<file path="config.mk">
export PLATFORM = ihp-sg13g2
export DESIGN_NAME = uart_tx_feeder
export DESIGN_NICKNAME = d
export VERILOG_FILES = /design/src/rtl/uart_pkg.sv /design/src/rtl/uart_sync_fifo.sv /design/src/rtl/uart_tx_feeder.sv
export SDC_FILE = /design/constraint.sdc
export NUM_CORES = 1
export LEC_CHECK = 0
export CAP_MARGIN = 20
export CORE_UTILIZATION = 60
export DETAILED_ROUTE_END_ITERATION = 12
export DONT_BUFFER_PORTS = 1
export GPL_ROUTABILITY_DRIVEN = 0
export PLACE_DENSITY = 0.84
export SYNTH_ARGS = -nofsm -noshare
export SYNTH_HDL_FRONTEND = slang
export SYNTH_SLANG_ARGS = --single-unit
</file>
<file path="constraint.sdc">
create_clock -name clk_in -period 1.2 [get_ports clk_in]
set_input_delay 0.06 -clock clk_in [delete_from_list [all_inputs] [get_ports clk_in]]
set_output_delay 0.06 -clock clk_in [all_outputs]
set_load 0.005 [all_outputs]
</file>
<file path="src/rtl/uart_pkg.sv">
// ---------------------------------------------------------------------------
// uart_pkg
// Shared definitions for the UART transmit-side feeder.
//   - DATA_BITS_DEF : default byte width, must match the transmitter
//   - tx_state_e    : issue-FSM state encoding (IDLE / ISSUE / WAIT_DONE)
// ---------------------------------------------------------------------------
package uart_pkg;

    localparam int DATA_BITS_DEF = 8;

    typedef enum logic [1:0] {
        ST_IDLE      = 2'd0,
        ST_ISSUE     = 2'd1,
        ST_WAIT_DONE = 2'd2
    } tx_state_e;

endpackage : uart_pkg

</file>
<file path="src/rtl/uart_sync_fifo.sv">
// ---------------------------------------------------------------------------
// uart_sync_fifo
// Single-clock byte FIFO with a separate level counter.
// Ports:
//   clk_in, nrst_in   : clock, synchronous active-low reset
//   wr_en_in/wr_data_in : write strobe and data (dropped when full)
//   pop_in            : advance the read pointer (ignored when empty)
//   rd_data_out       : mem[rd_ptr], combinational view of the head entry
//   full_out/empty_out/level_out : registered occupancy flags and count
//   overflow_out      : one-cycle pulse for each write dropped while full
// ---------------------------------------------------------------------------
module uart_sync_fifo
    import uart_pkg::*;
#(
    parameter int DEPTH     = 16,
    parameter int DATA_BITS = DATA_BITS_DEF,
    localparam int AW       = $clog2(DEPTH),
    localparam int LW       = AW + 1
) (
    input  logic                 clk_in,
    input  logic                 nrst_in,
    input  logic                 wr_en_in,
    input  logic [DATA_BITS-1:0] wr_data_in,
    input  logic                 pop_in,
    output logic [DATA_BITS-1:0] rd_data_out,
    output logic                 full_out,
    output logic                 empty_out,
    output logic [LW-1:0]        level_out,
    output logic                 overflow_out
);

    logic [DATA_BITS-1:0] r_mem [DEPTH];
    logic [AW-1:0]        r_wr_ptr;
    logic [AW-1:0]        r_rd_ptr;
    logic [LW-1:0]        r_level;
    logic                 r_full;
    logic                 r_empty;
    logic                 r_overflow;

    logic                 w_wr_ok;
    logic                 w_pop_ok;
    logic [LW-1:0]        w_level_nxt;

    // Acceptance uses the registered full flag, so a pop in the same
    // cycle never frees room for a write that arrives while full.
    assign w_wr_ok  = wr_en_in & ~r_full;
    assign w_pop_ok = pop_in & ~r_empty;

    always_comb begin
        w_level_nxt = r_level;
        case ({w_wr_ok, w_pop_ok})
            2'b10:   w_level_nxt = r_level + LW'(1);
            2'b01:   w_level_nxt = r_level - LW'(1);
            default: w_level_nxt = r_level;
        endcase
    end

    // Storage carries no reset; stale contents are unreachable once the
    // pointers and level are cleared.
    always_ff @(posedge clk_in) begin
        if (w_wr_ok) begin
            r_mem[r_wr_ptr] <= wr_data_in;
        end
    end

    always_ff @(posedge clk_in) begin
        if (!nrst_in) begin
            r_wr_ptr   <= '0;
            r_rd_ptr   <= '0;
            r_level    <= '0;
            r_full     <= 1'b0;
            r_empty    <= 1'b1;
            r_overflow <= 1'b0;
        end else begin
            if (w_wr_ok) begin
                r_wr_ptr <= r_wr_ptr + AW'(1);
            end
            if (w_pop_ok) begin
                r_rd_ptr <= r_rd_ptr + AW'(1);
            end
            r_level    <= w_level_nxt;
            r_full     <= (w_level_nxt == LW'(DEPTH));
            r_empty    <= (w_level_nxt == '0);
            r_overflow <= wr_en_in & r_full;
        end
    end

    assign rd_data_out  = r_mem[r_rd_ptr];
    assign full_out     = r_full;
    assign empty_out    = r_empty;
    assign level_out    = r_level;
    assign overflow_out = r_overflow;

endmodule : uart_sync_fifo

</file>
<file path="src/rtl/uart_tx_feeder.sv">
// ---------------------------------------------------------------------------
// uart_tx_feeder
// Buffers host bytes and offers them one at a time to the UART transmitter,
// pacing issue with the transmitter's busy/done handshake.
// Ports:
//   clk_in, nrst_in          : shared oversampled baud clock, sync active-low reset
//   wr_en_in, wr_data_in     : host write port
//   full_out, empty_out, level_out, overflow_out : FIFO status
//   tx_data_out, data_rdy_out : byte offer to the transmitter
//   tx_busy_in, tx_done_in   : transmitter busy level and done pulse
// ---------------------------------------------------------------------------
module uart_tx_feeder
    import uart_pkg::*;
#(
    parameter int DEPTH     = 16,
    parameter int DATA_BITS = DATA_BITS_DEF
) (
    input  logic                     clk_in,
    input  logic                     nrst_in,
    input  logic                     wr_en_in,
    input  logic [DATA_BITS-1:0]     wr_data_in,
    output logic                     full_out,
    output logic                     empty_out,
    output logic [$clog2(DEPTH):0]   level_out,
    output logic                     overflow_out,
    output logic [DATA_BITS-1:0]     tx_data_out,
    output logic                     data_rdy_out,
    input  logic                     tx_busy_in,
    input  logic                     tx_done_in
);

    tx_state_e            r_state;
    logic [DATA_BITS-1:0] r_tx_data;
    logic                 r_data_rdy;

    logic [DATA_BITS-1:0] w_rd_data;
    logic                 w_empty;
    logic                 w_pop;

    // Busy is only meaningful while an offer is outstanding; elsewhere it
    // is ignored so a lingering busy cannot pop a second entry.
    assign w_pop = (r_state == ST_ISSUE) & tx_busy_in;

    uart_sync_fifo #(
        .DEPTH     (DEPTH),
        .DATA_BITS (DATA_BITS)
    ) u_fifo (
        .clk_in       (clk_in),
        .nrst_in      (nrst_in),
        .wr_en_in     (wr_en_in),
        .wr_data_in   (wr_data_in),
        .pop_in       (w_pop),
        .rd_data_out  (w_rd_data),
        .full_out     (full_out),
        .empty_out    (w_empty),
        .level_out    (level_out),
        .overflow_out (overflow_out)
    );

    // IDLE always lasts at least one cycle after WAIT_DONE, which gives the
    // transmitter time to drop busy before the next offer is raised.
    always_ff @(posedge clk_in) begin
        if (!nrst_in) begin
            r_state    <= ST_IDLE;
            r_tx_data  <= '0;
            r_data_rdy <= 1'b0;
        end else begin
            case (r_state)
                ST_IDLE: begin
                    r_data_rdy <= 1'b0;
                    if (!w_empty) begin
                        r_tx_data  <= w_rd_data;
                        r_data_rdy <= 1'b1;
                        r_state    <= ST_ISSUE;
                    end
                end
                ST_ISSUE: begin
                    if (tx_busy_in) begin
                        r_data_rdy <= 1'b0;
                        r_state    <= ST_WAIT_DONE;
                    end
                end
                ST_WAIT_DONE: begin
                    r_data_rdy <= 1'b0;
                    if (tx_done_in) begin
                        r_state <= ST_IDLE;
                    end
                end
                default: begin
                    r_data_rdy <= 1'b0;
                    r_state    <= ST_IDLE;
                end
            endcase
        end
    end

    assign empty_out    = w_empty;
    assign tx_data_out  = r_tx_data;
    assign data_rdy_out = r_data_rdy;

endmodule : uart_tx_feeder

</file>
* After elaboration in Yosys (flattened, before gate mapping)
Memories as Yosys holds them, arrays and structs flattened. A register that Yosys moved wholly into a read port is not among the register bits. Index checks and enable logic that the tools add are counted.
Word-level totals: flip-flop bits (word level) 19, bits in latches 0, memory bits (writable) 128, bits in read-only memories 0, output and inout bits 17, memories kept 1
Memories:
- u_fifo.r_mem | words 16, bits a word 8, rd ports 1, clocked after memory_dff 1, write ports 1, line uart_sync_fifo.sv:32 | logic [DATA_BITS-1:0] r_mem [DEPTH];
Cells by class: add/subtract/negate cells 4, multipliers 0, div/mod/pow operators 0, $lt $le $gt $ge 0, eq/ne operators 8, shift-type cells 0, mux-type cells 10, bitwise operators 6, reductions and logical operators 5
Operators with widths (number):
- $pmux 5 s2 | 1
- $add 4x1->4 const B | 2
- $mux 2 | 3
- $ne 2x2->1 const B | 3
- $pmux 2 s3 | 1
- $add 5x1->5 const B | 1
- $eq 5x5->1 const B | 1
- $logic_not 5->1 | 1
- $sub 5x1->5 const B | 1
- $and 1x1->1 | 4
- $eq 2x1->1 const B | 2
- $eq 2x2->1 const B | 2
- $mux 1 | 4
- $reduce_and 3->1 | 1
- $logic_not 2->1 | 1
- $not 1->1 | 2
- $pmux 1 s2 | 1
- $reduce_and 2->1 | 1
- $logic_not 1->1 | 1

* Logic depth before layout (Yosys ltp)
Gate-level depths: netlist of run 1.
depth after elaboration 6, gate-level depth with buffers 8, depth with buffers taken out 5

* By module
Synthesis of run 1 repeated with hierarchy kept, for this count alone.
Second synthesis, totals: cell total of the unflattened synthesis 533, area total of the unflattened synthesis 13445.8 µm²
Modules (own cells, without submodules):
- uart_sync_fifo | times used 1, cells each 481, area each 12500.5 µm², sequential area each 7250.3 µm²
- uart_tx_feeder | times used 1, cells each 52, area each 945.3 µm², sequential area each 538.9 µm²

* Least setup slack after synthesis of run 1
OpenSTA, ideal clock, no wires.
kind flip-flop to flip-flop, start point register r_state[0], end point register u_fifo.r_empty, in the netlist u_fifo.empty_out, arrival 900 ps, data required time 1075 ps, path slack 174 ps, stages on the path, launching flop included 8, path buffers 2, clock period less this slack 1026 ps, cell sequence dfrbpq_1 and2_1 buf_4 and2_1 buf_8 xnor2_1 a221oi_1 o21ai_1
Between the ends: longest elaborated chain between the ends 6, elaborated cells on any way between the ends 7, those cells by class 3 x eq/ne; 1 x mux; 2 x bitwise; 1 x reduce/logical
RTL lines:
- start: declaration | line uart_tx_feeder.sv:32 | tx_state_e r_state;
- start signal: assignment | line uart_tx_feeder.sv:64 | r_state <= ST_IDLE;
- start signal: assignment | line uart_tx_feeder.sv:74 | r_state <= ST_ISSUE;
- start signal: assignment | line uart_tx_feeder.sv:80 | r_state <= ST_WAIT_DONE;
- $eq 2x1->1 (*) | line uart_tx_feeder.sv:42 | assign w_pop = (r_state == ST_ISSUE) & tx_busy_in;
- $and 1x1->1 (*) | line uart_tx_feeder.sv:42
- $and 1x1->1 (*) | line uart_sync_fifo.sv:47 | assign w_pop_ok = pop_in & ~r_empty;
- $eq 2x1->1 or $eq 2x2->1 (tied branches) | line uart_sync_fifo.sv:51 | case ({w_wr_ok, w_pop_ok})
- $pmux 5 s2 (*) | line uart_sync_fifo.sv:51
- $logic_not 5->1 (*) | line uart_sync_fifo.sv:83 | r_empty <= (w_level_nxt == '0);
- end signal: assignment | line uart_sync_fifo.sv:83
- end: declaration | line uart_sync_fifo.sv:37 | logic r_empty;
Mark *: on every way between the ends. The rest lies on a longest branch, timed or not. A chain may end at the register's enable or synchronous reset.

* Worst setup path after layout of run 1
start point register u_fifo.r_full, in the netlist u_fifo.full_out, end point memory u_fifo.r_mem[1][6] in the netlist's numbering
Between the ends: longest elaborated chain between the ends 4
RTL lines:
- start: declaration | line uart_sync_fifo.sv:36 | logic r_full;
- start signal: assignment | line uart_sync_fifo.sv:82 | r_full <= (w_level_nxt == LW'(DEPTH));
- $not 1->1 | line uart_sync_fifo.sv:46 | assign w_wr_ok = wr_en_in & ~r_full;
- $and 1x1->1 | line uart_sync_fifo.sv:46
- $mux 1 | line uart_sync_fifo.sv:61 | if (w_wr_ok) begin
- $mux 1 (implied by the code) | line uart_sync_fifo.sv:62 | r_mem[r_wr_ptr] <= wr_data_in;
- end: declaration | line uart_sync_fifo.sv:32
No other way between the ends.

==> results of run 1 <==
through the flow:
stage          hold slack, ps  setup TNS (ps)  cells  area, µm²  utilization
3_5_place_dp              137               0    678      14400        0.657
5_1_grt                   186            -150    764      16300        0.746
6_report                  191               0    764      16300        0.746
2_1_floorplan             150               0    677      14400            -
3_3_place_gp              133               0    678      14400        0.657
4_1_cts                   177               0    745      16100        0.737
cells in the final DEF, fill, tap and decap left out, types with 3 or more instances in the layout:
cell type,n
sg13g2_a21oi_1,5
sg13g2_xor2_1,5
sg13g2_dlygate4sd3_1,13
sg13g2_nand3_1,7
sg13g2_buf_8,40
sg13g2_nor3_1,7
sg13g2_and3_1,3
sg13g2_buf_1,40
sg13g2_nor2b_1,6
sg13g2_mux2_1,148
sg13g2_dfrbpq_1,155
sg13g2_buf_16,16
sg13g2_xnor2_1,7
sg13g2_a22oi_1,14
sg13g2_buf_4,9
sg13g2_inv_1,11
sg13g2_tiehi,155
sg13g2_and4_1,3
sg13g2_mux4_1,28
sg13g2_nand2_1,13
sg13g2_buf_2,18
sg13g2_o21ai_1,8
sg13g2_nor2_1,27
sg13g2_nor2_2,3
sg13g2_nand2b_1,4
final timing paths:
path,start,end,cells after the start
setup / recovery,u_fifo.full_out,u_fifo.r_mem[1][6],6
hold / removal,wr_en_in,u_fifo.overflow_out,2
setup reg to reg,u_fifo.full_out,u_fifo.r_mem[1][6],6
hold reg to reg,u_fifo.r_mem[11][2],u_fifo.r_mem[11][2],1
logic make-up (layout without fill, tap and decap cells):
group / count (synthesis) / count (layout) / synth area share
buffers and inverters: 60 / 147 / 0.0495
AO/OA/AOI/OAI: 30 / 30 / 0.0234
flip-flops: 155 / 155 / 0.570
multiplexers: 176 / 176 / 0.282
other: 1 / 155 / 0.000545
AND/OR/NAND/NOR: 89 / 89 / 0.0613
XOR/XNOR: 12 / 12 / 0.0131
flip-flops by register name, indices dropped and copies added (netlist names), 2 cells and up:
signal and cells:
u_fifo.r_rd_ptr 4, u_fifo.r_wr_ptr 4, tx_data_out 8, r_state 2, u_fifo.r_mem 128, u_fifo.level_out 5
layout make-up:
| class | count | area (µm²) |
|---|---|---|
| multi-input cells | 307 | 5070 |
| fillers | 802 | 5560 |
| clock inverters | 5 | 27.2 |
| flip-flops and latches | 155 | 7590 |
| clock buffers | 49 | 1500 |
| inverters | 6 | 32.7 |
| repair buffers | 87 | 962 |
| tie cells | 155 | 1120 |
routing by layer:
layer | up-vias | GRT usage | routed length (µm)
Metal5 | - | 0 | 0
Metal4 | 0 | 0.00452 | 1120
Metal3 | 150 | 0.147 | 10300
Metal2 | 2295 | 0.266 | 13900
Metal1 | 2358 | - | -
critical path: cells and delay by family, from the launching register on:
kind / cells / cell delay (ps)
and+or+nand+nor: 3 / 370
buffers and inverters: 2 / 300
DFF: 1 / 180
muxes: 1 / 180
timing repair:
action,CTS,global route
setup endpoints to repair,0,44
resized for setup,0,13
setup buffers,0,3
hold buffers,13,0
hold endpoints to repair,142,0
power breakdown:
| group | switching, mW | internal, mW |
|---|---|---|
| sequential | 0.180 | 7.54 |
| clock | 1.77 | 3.96 |
| combinational | 0.351 | 0.420 |
| total | 2.30 | 11.9 |
==> out/qor.tcl, run 1 <==
set qor(peak_clock_frequency_supported_by_timing_mhz) 861
set qor(cellLeakagePower_nw) 481
set qor(fp-row-count) 39
set qor(start_kind) {flip-flop}
set qor(worst-r2r-setup-slack_ps) 40
set qor(vias) 4803
set qor(run_status) {finished with violations}
set qor(die_height_um) 184
set qor(violations) {fanout limit}
set qor(worstMarginPinSlew_ps) 248
set qor(tritoncts) {built}
set qor(cts.sink_count) 155
set qor(post_synthesis_instance_area_um2) 13300
set qor(first_iter_violations) 325
set qor(synth.lib_cells_used.distinct) 37
set qor(required_ps) 1440
set qor(path_cells) {nor2b_2 > nand3b_1 > buf_2 > nor2b_1 > buf_4 > mux2_1}
set qor(ys.warnings.count) 1
set qor(synth_largest_area_cell) {sg13g2_dfrbpq_1}
set qor(finalCriticalPeriod_ps) 1160
set qor(core_region_area_um2) 21900
set qor(fanout_violations) 1
set qor(nets) 774
set qor(clock_latency_reported_for_the_late_side_of_the_worst_skew_pair_ps) 370
set qor(worst_slew_margin_rel) 0.901
set qor(postSynthAreaPerCell_um2) 25.5
set qor(netlist.area_leader.share) 0.570
set qor(ant_nets) 0
set qor(cap_violations) 0
set qor(finalPower_mw) 14.2
set qor(hold_class) {in -> reg}
set qor(synthCells) 523
set qor(final_max_slew_viol_count) 0
set qor(maximum_number_of_pins_on_one_net_before_global_route_repair) 17
set qor(post_synth_most_frequent_cells) {sg13g2_dfrbpq_1 (155), sg13g2_mux2_1 (148), sg13g2_nor2_1 (29)}
set qor(initial_core_util) 0.609
set qor(die_width_um) 184
set qor(grt_pass1_wl_mm) 37.7
set qor(finalSetupViolCount) 0
set qor(drtPass1Iterations) 4
set qor(first_global_vias) 4916
set qor(cts_buffers) 49
set qor(cts_buffer_depth) 3
set qor(globalRouteOverflowTotal) 0
set qor(taps) 0
set qor(timing.critical_path.fanout_max) 5
set qor(antenna_found_initial) 0
set qor(endpoint_kind) {flip-flop}
set qor(synthMostInstantiatedCell) {sg13g2_dfrbpq_1}
set qor(grt_setup_unrepaired) {true}
set qor(hold_viol_final) 0
set qor(cts_root_cell) {sg13g2_buf_8}
set qor(power-per-cell-area_nw_per_um2) 872
set qor(cts.reportedPaths.clkPinSlew_ps) 30
set qor(dominantRegCellSynth) {sg13g2_dfrbpq_1}
set qor(detail_route.wl_per_cell_um) 33.1
set qor(worst_path_largest_cell_delay_ps) 180
set qor(area_delta_synth_final_pct) 22.5
set qor(drt-vias-per-instance) 6.29
set qor(die_area_um2) 33800
set qor(i_o_pin_total) 30
set qor(h_tree_lvl_count) 5
set qor(cp_slowest_cell) {sg13g2_dfrbpq_1}
set qor(largest_cells_by_area_after_synthesis) {sg13g2_dfrbpq_1 (57%), sg13g2_mux2_1 (20%), sg13g2_mux4_1 (8.0%)}
set qor(vdd_drop_max_v) 0.0140
set qor(finClkSkew_ps) 7.33
set qor(post-route-drc-count) 0
set qor(worstSetupPathType) {reg -> reg}
set qor(critical_path_arrival_ps) 1400
set qor(routed_wl_mm) 25.3
set qor(ys_seq_area_frac) 0.570
set qor(layout_setup_ws_ps) 38.6
set qor(detailedPlacementHpwl_mm) 16.4
set qor(fin_crit_sh) 0.968
set qor(ys_seq_elements) 155
set qor(worst_setup_slack_after_placement_ps) 17.9
set qor(post_route_cells_drive_above_1_share) 0.126
set qor(groute.usage.overall) 0.101
set qor(antenna-diode-count) 0
set qor(port_buffers) 0
Power figures use the tool's default switching activity.
==> run 2: changes to the inputs <==
Settings changed: PLACE_DENSITY 0.84 to 0.8.
==> run 2 against run 1 <==
Against the previous run: the flow still finishes with violations (fanout limit); clock power decreased by 1%; clock skew is 0.93 ps lower; total power shrank 0.57%; via count decreased by 4.1%; critical endpoint is now u_fifo.r_mem[14][3].
==> out/qor.tcl, run 2 (synthesis results as in run 1) <==
set qor(run_status) {finished with violations}
set qor(violations) {fanout limit}
set qor(fp-row-count) 39
set qor(hold_class) {in -> reg}
set qor(antenna_found_initial) 0
set qor(i_o_pin_total) 30
set qor(endpoint_kind) {flip-flop}
set qor(maximum_number_of_pins_on_one_net_before_global_route_repair) 17
set qor(critical_path_arrival_ps) 1390
set qor(peak_clock_frequency_supported_by_timing_mhz) 878
set qor(antenna-diode-count) 0
set qor(worst_slew_margin_rel) 0.900
set qor(cts.reportedPaths.clkPinSlew_ps) 20
set qor(worst_path_dominant_cell_family) {simple AND/OR/NAND/NOR gates}
set qor(worstMarginPinSlew_ps) 251
set qor(layout_setup_ws_ps) 60.7
set qor(worstSetupPathType) {reg -> reg}
set qor(cts_buffers) 49
set qor(cts_buffer_depth) 3
set qor(first_global_vias) 4845
set qor(final_max_slew_viol_count) 0
set qor(routed_wl_mm) 23.2
set qor(die_height_um) 184
set qor(fanout_violations) 1
set qor(required_ps) 1450
set qor(layout_commonest_cell) {sg13g2_tiehi}
set qor(area_delta_synth_final_pct) 23.1
set qor(clock_latency_reported_for_the_late_side_of_the_worst_skew_pair_ps) 370
set qor(taps) 0
set qor(post-route-drc-count) 0
set qor(start_kind) {flip-flop}
set qor(detail_route.wl_per_cell_um) 30.3
set qor(post_route_cells_drive_above_1_share) 0.128
set qor(h_tree_lvl_count) 5
set qor(largest_register_ffs) 128
set qor(detailedPlacementHpwl_mm) 16.5
set qor(finalSetupViolCount) 0
set qor(groute.usage.overall) 0.0943
set qor(finClkSkew_ps) 6.40
set qor(die_width_um) 184
set qor(cp_slowest_cell) {sg13g2_dfrbpq_1}
set qor(cts.sink_count) 155
set qor(ant_nets) 0
set qor(vdd_drop_max_v) 0.0101
set qor(globalRouteOverflowTotal) 0
set qor(fin_crit_sh) 0.949
set qor(cap_violations) 0
set qor(drt-vias-per-instance) 6.01
set qor(port_buffers) 0
set qor(cts_root_cell) {sg13g2_buf_8}
set qor(finalCriticalPeriod_ps) 1140
set qor(first_iter_violations) 316
set qor(grt_pass1_wl_mm) 35.4
set qor(largest-register) {u_fifo.r_mem}
set qor(worst_setup_slack_after_placement_ps) 29.2
set qor(initial_core_util) 0.609
set qor(timing.critical_path.fanout_max) 6
set qor(nets) 777
set qor(drtPass1Iterations) 4
set qor(dpl.cell_count) 680
set qor(most_frequent_cells_in_the_layout) {sg13g2_tiehi (155), sg13g2_dfrbpq_1 (153), sg13g2_mux2_1 (148)}
set qor(die_area_um2) 33800
set qor(vias) 4608
set qor(cp.buffers_inverters) 2
set qor(hold_viol_final) 0
set qor(grt_setup_unrepaired) {true}
set qor(tritoncts) {built}
set qor(core_region_area_um2) 21900
set qor(cellLeakagePower_nw) 479
set qor(power-per-cell-area_nw_per_um2) 863
set qor(fin_cells) 767
set qor(path_cells) {nor2b_2 > buf_1 > nand3_1 > nor2_1 > buf_8 > mux2_1}
set qor(worst_path_largest_cell_delay_ps) 180
## run 2: power by group
| group | total [mW] | switching, mW | internal (mW) |
|---|---|---|---|
| clock | 5.67 | 1.71 | 3.96 |
| sequential | 7.70 | 0.166 | 7.54 |
| combinational | 0.764 | 0.337 | 0.426 |
| total | 14.1 | 2.21 | 11.9 |
## run 2: per-layer routing
layer	share of wire	routed length, µm	global-route usage
Metal3	0.42	9650	0.143
Metal5	0.00030	7	0
Metal4	0.046	1060	0.00372
Metal2	0.54	12500	0.241
## run 2: worst register-to-register path, stage delays in order, from the launching register on
cell	delay, ps
sg13g2_dfrbpq_1	180
sg13g2_nor2b_2	100
sg13g2_buf_1	100
sg13g2_nand3_1	180
sg13g2_nor2_1	160
sg13g2_buf_8	130
sg13g2_mux2_1	170
## run 2: per-stage QoR
stage | setup TNS [ps] | utilization | instance area [µm²] | total power, mW | hold WS (ps)
CTS | 0 | 0.740 | 16200 | 14.1 | 3.12
floorplan | 0 | - | 14400 | 8.28 | 150
global placement | 0 | 0.661 | 14500 | 8.38 | 136
finish | 0 | 0.749 | 16400 | 14.1 | 16.7
global route | -232 | 0.749 | 16400 | 14.5 | 25.5
detailed placement | 0 | 0.661 | 14500 | 8.41 | 137
## run 2: what timing repair did
| action | CTS | global route |
|---|---|---|
| endpoints found under the hold margin | 137 | 0 |
| hold buffers | 12 | 0 |
| endpoints found under the setup margin | 0 | 26 |
| setup buffers | 0 | 5 |
| gates resized for setup | 0 | 13 |
## run 2: path summary, 6_finish.rpt
kind                             from             endpoint  slack [ps]  depth (start not counted)
hold reg to reg   u_fifo.r_mem[10][3]  u_fifo.r_mem[10][3]         310                          1
setup / recovery      u_fifo.full_out  u_fifo.r_mem[14][3]          60                          6
setup reg to reg      u_fifo.full_out  u_fifo.r_mem[14][3]          60                          6
hold / removal               wr_en_in   u_fifo.r_wr_ptr[0]          20                          4
## run 2: cell type report
| cell class | count | area [µm²] |
|---|---|---|
| clock buffer | 49 | 1500 |
| multi-input combinational | 307 | 5070 |
| fill | 807 | 5480 |
| sequential | 155 | 7600 |
| clock inverter | 5 | 27.2 |
| timing repair buffer | 90 | 1020 |
| inverter | 6 | 32.7 |
| tie | 155 | 1120 |
==> run 3: changes to the inputs <==
Settings changed: CTS_CLUSTER_SIZE set to 7, PLACE_DENSITY 0.8 to 0.82.
==> run 3 against run 2 <==
Against the previous run: the run ends with fanout limit, setup timing unresolved; sequential power is essentially flat; non-clock buffer count shrank 5; die area is the same; register-to-register slack got worse by 70 ps; clock skew rose by 0.69 ps; routed wire length grew 3.6%; largest power group unchanged; highest routed layer unchanged.
==> out/qor.tcl, run 3 (synthesis results as in run 1) <==
set qor(i_o_pin_total) 30
set qor(cellLeakagePower_nw) 482
set qor(groute.usage.overall) 0.0954
set qor(grt_pass1_wl_mm) 36.1
set qor(cap_violations) 0
set qor(die_width_um) 184
set qor(reg2regPathDepth) 6
set qor(first_global_vias) 4876
set qor(fin_crit_sh) 1.01
set qor(largest_register_ffs) 128
set qor(maximum_number_of_pins_on_one_net_before_global_route_repair) 17
set qor(rr_endpoint) {u_fifo.r_mem[14][1]}
set qor(antenna_found_initial) 0
set qor(detail_route.wl_per_cell_um) 31.6
set qor(largest-register) {u_fifo.r_mem}
set qor(area_delta_synth_final_pct) 22.9
set qor(worstMarginPinSlew_ps) 367
set qor(cts.reportedPaths.clkPinSlew_ps) 20
set qor(critical_path_arrival_ps) 1460
set qor(vdd_drop_max_v) 0.00521
set qor(worst-r2r-setup-slack_ps) -10
set qor(routed_wl_mm) 24.0
set qor(taps) 0
set qor(worstHoldEndpoint) {u_fifo.overflow_out}
set qor(hold_path_depth) 2
set qor(timing.critical_path.fanout_max) 5
set qor(finalPower_mw) 14.1
set qor(hold_class) {in -> reg}
set qor(layout_commonest_cell) {sg13g2_tiehi}
set qor(worstSetupPathType) {reg -> reg}
set qor(violations) {fanout limit, setup timing}
set qor(r2r-start) {u_fifo.full_out}
set qor(endpoint_kind) {flip-flop}
set qor(run_status) {finished with violations}
set qor(core_region_area_um2) 21900
set qor(cts_buffers) 49
set qor(drtPass1Iterations) 4
set qor(cts_root_cell) {sg13g2_buf_8}
set qor(post-route-drc-count) 0
set qor(layout_setup_ws_ps) -13.5
set qor(dpl.cell_count) 674
set qor(tritoncts) {built}
set qor(detailedPlacementHpwl_mm) 16.3
set qor(ant_nets) 0
set qor(start_kind) {flip-flop}
set qor(final_max_slew_viol_count) 0
set qor(globalRouteOverflowTotal) 0
set qor(cts.sink_count) 155
set qor(fp-row-count) 39
set qor(h_tree_lvl_count) 5
set qor(finalCriticalPeriod_ps) 1210
set qor(drt-vias-per-instance) 6.15
set qor(hold_viol_final) 0
set qor(ff_latch_area_um2) 7600
set qor(die_area_um2) 33800
set qor(finClkSkew_ps) 7.09
set qor(worst_slew_margin_rel) 0.853
set qor(vias) 4690
set qor(finalSetupViolCount) 5
set qor(post_route_cells_drive_above_1_share) 0.134
set qor(fin_worst_hold_slack_ps) 210
set qor(power-per-cell-area_nw_per_um2) 864
set qor(hp-start) {wr_en_in}
set qor(most_frequent_cells_in_the_layout) {sg13g2_tiehi (155), sg13g2_dfrbpq_1 (154), sg13g2_mux2_1 (148)}
set qor(fillerInstances) 799
set qor(peak_clock_frequency_supported_by_timing_mhz) 824
set qor(total_area_of_multi_input_combinational_cells_um2) 5090
set qor(nets) 772
set qor(clock_latency_reported_for_the_late_side_of_the_worst_skew_pair_ps) 370
set qor(die_height_um) 184
set qor(fanout_violations) 2
set qor(cts_buffer_depth) 3
set qor(required_ps) 1440
set qor(antenna-diode-count) 0
set qor(grt_setup_unrepaired) {true}
set qor(first_iter_violations) 222
set qor(initial_core_util) 0.609
set qor(fin_cells) 762
set qor(port_buffers) 0
run 3: cell types whose count changed in the layout (fill, tap and decap cells not counted), sizes merged:
cell / before / now
buf: 127 / 122
run 3: stage by stage:
stage	setup slack, ps	cell area [µm²]	setup TNS (ps)	util
4_1_cts	3.36	16100	0	0.735
3_5_place_dp	-15.3	14300	-102	0.656
2_1_floorplan	174	14400	0	-
5_1_grt	-68.9	16400	-2110	0.748
6_report	-13.5	16400	-24.5	0.748
3_3_place_gp	26.4	14300	0	0.656
run 3: repair_timing:
| action | CTS | global route |
|---|---|---|
| setup buffers | 1 | 7 |
| endpoints found under the setup margin | 29 | 129 |
| endpoints found under the hold margin | 142 | 16 |
| hold buffers | 11 | 1 |
| resized for setup | 4 | 23 |
| pin swaps | 3 | 5 |
run 3: power by group:
group / internal [mW] / switching (mW) / total (mW)
registers: 7.54 / 0.167 / 7.70
logic: 0.424 / 0.344 / 0.768
clock network: 3.96 / 1.71 / 5.67
total: 11.9 / 2.22 / 14.1
run 3: cell type report:
type                       count  share of cell area
clock buffer                  49              0.0919
clock inverter                 5             0.00166
inverter                       6             0.00200
multi-input combinational    307               0.311
sequential                   155               0.464
tie                          155              0.0688
timing repair buffer          85              0.0602
run 3: per-layer routing:
metal	global-route usage	routed length [µm]	share of wire	vias to the layer above
Metal5	0	11	0.00046	-
Metal4	0.00359	995	0.041	2
Metal3	0.139	9970	0.41	114
Metal2	0.252	13100	0.54	2219
Metal1	-	-	-	2355
run 3: critical path, stage by stage (launching register included):
cell and delay (ps):
sg13g2_dfrbpq_2 200, sg13g2_nor2b_2 150, sg13g2_nand3_1 150, sg13g2_buf_1 120, sg13g2_nor2_1 120, sg13g2_buf_1 160
sg13g2_mux2_1 190
run 3: worst max path at each step:
stage	startpoint	endpoint	slack, ps	depth (start not counted)
6_report	u_fifo.full_out	u_fifo.r_mem[14][1]	-10	6
3_5_place_dp	u_fifo.full_out	u_fifo.r_mem[11][1]	-20	5
5_1_grt	u_fifo.full_out	u_fifo.r_mem[14][1]	-70	6
3_3_place_gp	u_fifo.full_out	u_fifo.r_mem[12][1]	30	5
2_1_floorplan	r_state[0]	u_fifo.empty_out	170	7
4_1_cts	u_fifo.full_out	u_fifo.r_mem[14][6]	3	5
